[config.mk]
export PLATFORM = asap7
export DESIGN_NAME = uart_tx_fifo_flat
export DESIGN_NICKNAME = d
export VERILOG_FILES = /design/src/rtl/uart_tx_fifo_if.sv /design/src/rtl/uart_tx_fifo.sv /design/src/flat_wrapper.sv
export SDC_FILE = /design/constraint.sdc
export NUM_CORES = 1
export LEC_CHECK = 0
export BUFFER_PORTS_ARGS = -buffer_cell BUFx2_ASAP7_75t_R
export CORE_MARGIN = 1
export CORE_UTILIZATION = 39
export CORNER = TC
export CTS_CLUSTER_DIAMETER = 8
export DETAILED_ROUTE_END_ITERATION = 10
export PLACE_DENSITY = 0.57
export SLEW_MARGIN = 20
export SYNTH_ARGS = -nofsm -noshare
export SYNTH_HDL_FRONTEND = slang
export SYNTH_SLANG_ARGS = --single-unit
[constraint.sdc]
# times in ps, capacitances in fF
create_clock -name clk -period 530 [get_ports clk]
set_input_delay 79.5 -clock clk [delete_from_list [all_inputs] [get_ports clk]]
set_output_delay 79.5 -clock clk [all_outputs]
set_load 5 [all_outputs]
[src/rtl/uart_tx_fifo_if.sv]
// Byte handshake between upstream logic and the UART transmitter FIFO.
// The upstream side is the master: it drives data and valid, and
// the FIFO answers with ready.
interface uart_tx_fifo_if;
   logic [7:0] tx_data_i;
   logic       tx_valid_i;
   logic       tx_ready_o;

   modport master (
      output tx_data_i,
      output tx_valid_i,
      input  tx_ready_o
   );

   modport slave (
      input  tx_data_i,
      input  tx_valid_i,
      output tx_ready_o
   );
endinterface

[src/rtl/uart_tx_fifo.sv]
// 8N1 UART transmitter fed by a small circular-buffer FIFO.
// Bytes are accepted through a valid/ready handshake and sent LSB-first:
// one start bit, eight data bits and one stop bit, each CLK_PER_BIT cycles long.
// All outputs are registered. They are computed from the next-state values,
// so each output lines up with the state it belongs to.
module uart_tx_fifo #(
   parameter int CLK_PER_BIT = 10417,
   parameter int FIFO_DEPTH  = 4
) (
   input  logic          clk,
   input  logic          rst_n_i,
   uart_tx_fifo_if.slave tx_if,
   output logic          tx_o,
   output logic          tx_busy_o,
   output logic          tx_done_o
);

   localparam int PTR_W = $clog2(FIFO_DEPTH);
   localparam int CNT_W = PTR_W + 1;
   localparam logic [CNT_W-1:0] FULL_COUNT = CNT_W'(FIFO_DEPTH);
   localparam logic [31:0]      LAST_CYCLE = 32'(CLK_PER_BIT - 1);

   typedef enum logic [1:0] {
      IDLE,
      START,
      DATA,
      STOP
   } state_t;

   state_t           state;
   state_t           state_next;
   logic [7:0]       fifo_mem [FIFO_DEPTH];
   logic [PTR_W-1:0] wr_ptr;
   logic [PTR_W-1:0] rd_ptr;
   logic [CNT_W-1:0] count;
   logic [CNT_W-1:0] count_next;
   logic [7:0]       shift;
   logic [7:0]       shift_next;
   logic [2:0]       bit_idx;
   logic [2:0]       bit_idx_next;
   logic [31:0]      cycle_cnt;
   logic [31:0]      cycle_cnt_next;
   logic             push;
   logic             pop;
   logic             bit_end;
   logic             tx_next;
   logic             done_next;

   assign push    = tx_if.tx_valid_i && tx_if.tx_ready_o;
   assign pop     = (state == IDLE) && (count != '0);
   assign bit_end = (cycle_cnt == LAST_CYCLE);

   // Occupancy bookkeeping: a simultaneous push and pop cancel out
   always_comb begin
      count_next = count;
      case ({push, pop})
         2'b10:   count_next = count + CNT_W'(1);
         2'b01:   count_next = count - CNT_W'(1);
         default: count_next = count;
      endcase
   end

   // Byte storage is written only on an accepted push; it needs no reset because count guards every read
   always_ff @(posedge clk) begin
      if (push) begin
         fifo_mem[wr_ptr] <= tx_if.tx_data_i;
      end
   end

   // FIFO pointers and occupancy; ready comes from the next count, so a pop from full shows up one cycle later
   always_ff @(posedge clk) begin
      if (!rst_n_i) begin
         wr_ptr           <= '0;
         rd_ptr           <= '0;
         count            <= '0;
         tx_if.tx_ready_o <= 1'b1;
      end else begin
         if (push) begin
            wr_ptr <= wr_ptr + PTR_W'(1);
         end
         if (pop) begin
            rd_ptr <= rd_ptr + PTR_W'(1);
         end
         count            <= count_next;
         tx_if.tx_ready_o <= (count_next != FULL_COUNT);
      end
   end

   // State register, together with the shift register and the bit and cycle counters that travel with it
   always_ff @(posedge clk) begin
      if (!rst_n_i) begin
         state     <= IDLE;
         shift     <= '0;
         bit_idx   <= '0;
         cycle_cnt <= '0;
      end else begin
         state     <= state_next;
         shift     <= shift_next;
         bit_idx   <= bit_idx_next;
         cycle_cnt <= cycle_cnt_next;
      end
   end

   // Next-state logic: every non-idle state holds for CLK_PER_BIT cycles, and IDLE pops as soon as a byte is waiting
   always_comb begin
      state_next     = state;
      shift_next     = shift;
      bit_idx_next   = bit_idx;
      cycle_cnt_next = cycle_cnt;
      case (state)
         IDLE: begin
            if (pop) begin
               state_next     = START;
               shift_next     = fifo_mem[rd_ptr];
               bit_idx_next   = '0;
               cycle_cnt_next = '0;
            end
         end
         START: begin
            if (bit_end) begin
               state_next     = DATA;
               bit_idx_next   = '0;
               cycle_cnt_next = '0;
            end else begin
               cycle_cnt_next = cycle_cnt + 32'd1;
            end
         end
         DATA: begin
            if (bit_end) begin
               shift_next     = {1'b0, shift[7:1]};
               bit_idx_next   = bit_idx + 3'd1;
               cycle_cnt_next = '0;
               if (bit_idx == 3'd7) begin
                  state_next = STOP;
               end
            end else begin
               cycle_cnt_next = cycle_cnt + 32'd1;
            end
         end
         STOP: begin
            if (bit_end) begin
               state_next     = IDLE;
               cycle_cnt_next = '0;
            end else begin
               cycle_cnt_next = cycle_cnt + 32'd1;
            end
         end
         default: begin
            state_next     = IDLE;
            bit_idx_next   = '0;
            cycle_cnt_next = '0;
         end
      endcase
   end

   // Output decode from the upcoming state, so the registered line level matches that state's cycle
   always_comb begin
      tx_next   = 1'b1;
      done_next = 1'b0;
      case (state_next)
         START: tx_next = 1'b0;
         DATA:  tx_next = shift_next[0];
         STOP: begin
            tx_next   = 1'b1;
            done_next = (cycle_cnt_next == LAST_CYCLE);
         end
         default: tx_next = 1'b1;
      endcase
   end

   // Output registers: the line idles high and busy covers both queued bytes and a frame in flight
   always_ff @(posedge clk) begin
      if (!rst_n_i) begin
         tx_o      <= 1'b1;
         tx_busy_o <= 1'b0;
         tx_done_o <= 1'b0;
      end else begin
         tx_o      <= tx_next;
         tx_busy_o <= (state_next != IDLE) || (count_next != '0);
         tx_done_o <= done_next;
      end
   end

endmodule
[src/flat_wrapper.sv]
// flat-port wrapper written by rule: the top's interface ports become plain ports
module uart_tx_fifo_flat 
#(
   parameter int CLK_PER_BIT = 10417,
   parameter int FIFO_DEPTH  = 4
)
  (clk, rst_n_i, tx_o, tx_busy_o, tx_done_o, tx_if_tx_data_i, tx_if_tx_valid_i, tx_if_tx_ready_o);
  uart_tx_fifo_if tx_if_i ();
  input  logic clk;
  input  logic rst_n_i;
  output logic tx_o;
  output logic tx_busy_o;
  output logic tx_done_o;
  input wire logic [$bits(tx_if_i.tx_data_i)-1:0] tx_if_tx_data_i;
  input wire logic [$bits(tx_if_i.tx_valid_i)-1:0] tx_if_tx_valid_i;
  output wire logic [$bits(tx_if_i.tx_ready_o)-1:0] tx_if_tx_ready_o;
  assign tx_if_i.tx_data_i = tx_if_tx_data_i;
  assign tx_if_i.tx_valid_i = tx_if_tx_valid_i;
  assign tx_if_tx_ready_o = tx_if_i.tx_ready_o;
  uart_tx_fifo #(.CLK_PER_BIT(CLK_PER_BIT), .FIFO_DEPTH(FIFO_DEPTH)) u_core (.clk(clk), .rst_n_i(rst_n_i), .tx_if(tx_if_i), .tx_o(tx_o), .tx_busy_o(tx_busy_o), .tx_done_o(tx_done_o));
endmodule
==> out/metrics.cfg <==
[clocking]
clk_latency_ps=70
cts_tree=done
cts_h_tree_lvls=3
maximum_number_of_buffers_from_clock_root_to_sink=2
cts.root.buffer_cell=BUFx4_ASAP7_75t_R
cts_made_buffers=9
cts_num_sinks=90
post-cts-setup-buffers=0
holdBufCountCts=0
clk_pin_slew_ps=35
cts_repair_resize_count=0

[detailed_routing]
wl_per_cell_um=2.18
firstDrtPassIters=6
route.detailed.drc=0
antenna_violating_nets_post_route=0
routed_via_density=7.73
wirelength_um=1530
via_count=5427
drt_iter0_drc=108

[floorplanning]
row_cnt=50
die_w_um=15.8
initial_core_util_pct=40.0
num_io_pins=15
floorplan.die_area_um2=250
core-area_um2=186
floorplan.die.height_um=15.8

[sta]
timing.final.max_slew_violations=0
min_period_over_period_pct=82.2
hold_fails_final_rpt=0
fin_worst_hold_slack_ps=29.5
slew-limit-headroom_pct=43.9
timing.final.crit_period_ps=436
worst_slew_pin_slew_ps=180
setup_viol=0
rsz0062_at_grt=no
fmaxAchievable_mhz=2290
totalNegativeSetupSlack_ps=0
final.setup_skew_ps=6.48

[yosys]
yosys_warnings=1
synth.net_count=616
synth.yosys.seq_area_share_pct=35.3
synth.cell_area_um2=74.3
yosysUniqueCellTypes=34
post_synthesis_cell_count=605
synth.area.top_cells=DFFHQNx1_ASAP7_75t_R (35%), OA21x2_ASAP7_75t_R (7.7%), NOR2x1_ASAP7_75t_R (6.2%)
yosysTopAreaCellShare_pct=35.3
register_bit_total_from_synthesis=90
synth_largest_area_cell=DFFHQNx1_ASAP7_75t_R
synth_area_per_cell_um2=0.123

[setup_path]
cp-start-kind=flop
critical_path.reg2reg.endpoint=u_core.tx_done_o
r2r.worst_path.cells=7
timing.critical_path.fanout_max=13
timing.critical_path.to_type=flop
cp.required_ps=586
ff2ff_setup_slack_ps=94
crit-reg2reg-launch=u_core.cycle_cnt[3]
worstPathArrival_ps=492
crit_type=flop to flop

[final_layout]
drive_gt1_share_pct=24.6
finish.utilization_pct=41.9
fillerInstances=944
insertedDiodeCount=0
finish.cell_count_without_fillers=702
nets=608
area.growth.synth_to_final_pct=4.91

[placed_design]
dp_hpwl_um=1090
placer_s_final_routability_congestion_estimate=0.586
place.port_buffers=14
place.detailed.instances=686

[min_path]
hold_end=u_core.fifo_mem[0][3]
hold_path.startpoint=tx_if_tx_data_i[3]
type_of_the_worst_min_delay_path=primary input to flop
worst_hold_path.num_cells=2

[global_route]
grt_first_pass_wirelength_um=2400
global_route.overflow_total=0
groute.usage.overall_pct=7.59
pin_count_of_the_biggest_net_entering_global_routing=24
number_of_global_route_vias_before_repair=4778

[flow_run]
drv_cap=0

[power_and_ir_drop]
p_total_mw=0.822
power_leakage_nw=66.8
power_density_nw_per_um2=10500
ir_drop_uv=2340

[run_status]
run_status=finished, final reports clean

## Yosys cell counts
master / number
AND2x2_ASAP7_75t_R: 21
AND3x1_ASAP7_75t_R: 18
AND4x1_ASAP7_75t_R: 21
AND4x2_ASAP7_75t_R: 1
AND5x1_ASAP7_75t_R: 11
AO21x1_ASAP7_75t_R: 39
AO221x1_ASAP7_75t_R: 1
AO22x1_ASAP7_75t_R: 2
AO32x1_ASAP7_75t_R: 7
AOI211x1_ASAP7_75t_R: 3
AOI21x1_ASAP7_75t_R: 10
AOI221x1_ASAP7_75t_R: 2
AOI22x1_ASAP7_75t_R: 1
BUFx2_ASAP7_75t_R: 37
BUFx6f_ASAP7_75t_R: 2
DFFHQNx1_ASAP7_75t_R: 90
INVx1_ASAP7_75t_R: 60
NAND2x1_ASAP7_75t_R: 48
NAND3x1_ASAP7_75t_R: 3
NOR2x1_ASAP7_75t_R: 53
NOR3x1_ASAP7_75t_R: 10
OA211x2_ASAP7_75t_R: 13
OA21x2_ASAP7_75t_R: 56
OA31x2_ASAP7_75t_R: 3
OAI21x1_ASAP7_75t_R: 14
OAI22x1_ASAP7_75t_R: 5
OR2x2_ASAP7_75t_R: 11
OR2x6_ASAP7_75t_R: 1
OR3x1_ASAP7_75t_R: 30
OR4x1_ASAP7_75t_R: 19
OR4x2_ASAP7_75t_R: 1
OR5x1_ASAP7_75t_R: 7
XNOR2x2_ASAP7_75t_R: 4
XOR2x2_ASAP7_75t_R: 1
## where the power goes
group          total (mW)  switching (mW)  leakage (nW)  internal [mW]
Sequential          0.352          0.0517          20.0          0.300
Combinational       0.345           0.180          44.6          0.165
Clock               0.125          0.0838          2.16         0.0409
Total               0.822           0.316          66.8          0.506
## cell type report
class	instances	area, um^2	area share [%]
clock buffers	9	0.919	1.18
inverters	60	2.62	3.37
multi-input cells	416	42.4	54.5
repair buffers	20	1.55	1.98
clock inverters	7	1.25	1.61
well taps	100	2.92	3.74
flip-flops and latches	90	26.2	33.7
## cells by family (layout without fill, tap and decap cells)
kind of cell / after synthesis / in the layout / synth area share, %
xor gates and xnor gates: 5 / 5 / 1.08
DFF: 90 / 90 / 35.3
buffers and inverters: 99 / 96 / 7.55
and+or+nand+nor: 255 / 255 / 33.0
AOI/OAI and AO/OA: 156 / 156 / 23.1
## worst max-delay path by stage
stage	start	endpoint	slack, ps	cells after the start
after floorplan	u_core.cycle_cnt[3]	u_core.tx_done_o	146	9
after global placement	u_core.cycle_cnt[3]	u_core.tx_done_o	105	7
after detailed placement	u_core.state[0]	u_core.tx_done_o	100	7
after CTS	u_core.state[0]	u_core.tx_done_o	98	7
after global routing	u_core.state[0]	u_core.tx_done_o	82	7
final	u_core.cycle_cnt[3]	u_core.tx_done_o	94	7
## sequential cells by signal, summed over array words and instances (netlist names), named ones only
name and cells:
u_core.state 2, u_core.tx_if.tx_ready_o 1, u_core.count 3, u_core.shift 8, u_core.tx_o 1, u_core.fifo_mem 32
u_core.bit_idx 3, u_core.cycle_cnt 32, u_core.wr_ptr 2, u_core.tx_done_o 1, u_core.rd_ptr 2, u_core.tx_busy_o 1
## metal layers
layer | routed length, um | share of wire [%] | GRT usage [%] | up-vias
M2 | 684 | 45 | 20.0 | 2977
M6 | 0 | 0 | 0 | 0
M4 | 137 | 8.9 | 1.56 | 27
M5 | 30 | 2.0 | 2.08 | 2
M3 | 680 | 44 | 13.5 | 316
M1 | - | - | - | 2105
M7 | 0 | 0 | 0 | -
## critical path, cell delays in order (launching register included)
cell                  delay (ps)
DFFHQNx1_ASAP7_75t_R          83
OR4x2_ASAP7_75t_R             67
OR5x1_ASAP7_75t_R             97
OR2x6_ASAP7_75t_R             51
OA211x2_ASAP7_75t_R           35
AOI21x1_ASAP7_75t_R           19
AND4x1_ASAP7_75t_R            34
AND4x2_ASAP7_75t_R            35
## layout by cell type, fill, tap and decap left out, drive strengths merged, types with 2 or more instances in the layout
master	synthesis	layout
AND2	21	21
OAI22	5	5
AND4	22	22
CKINVDC	0	2
AOI211	3	3
AO21	39	39
NOR3	10	10
OA211	13	13
BUF	39	29
NAND3	3	3
OR2	12	12
NAND2	48	48
AO32	7	7
XNOR2	4	4
AND5	11	11
AOI221	2	2
OR3	30	30
OR5	7	7
AOI21	10	10
AO22	2	2
NOR2	53	53
OR4	20	20
DFFHQN	90	90
OAI21	14	14
AND3	18	18
OA21	56	56
OA31	3	3
INV	60	65
## through the flow
stage | worst slack, ps | cell area [um^2]
finish | 94.2 | 77.9
global route | 82.4 | 77.9
CTS | 98.2 | 77.9
floorplan | 146 | 74.3
global placement | 105 | 75.8
detailed placement | 100 | 75.8
Note: power is estimated with default switching activity, not from simulation.
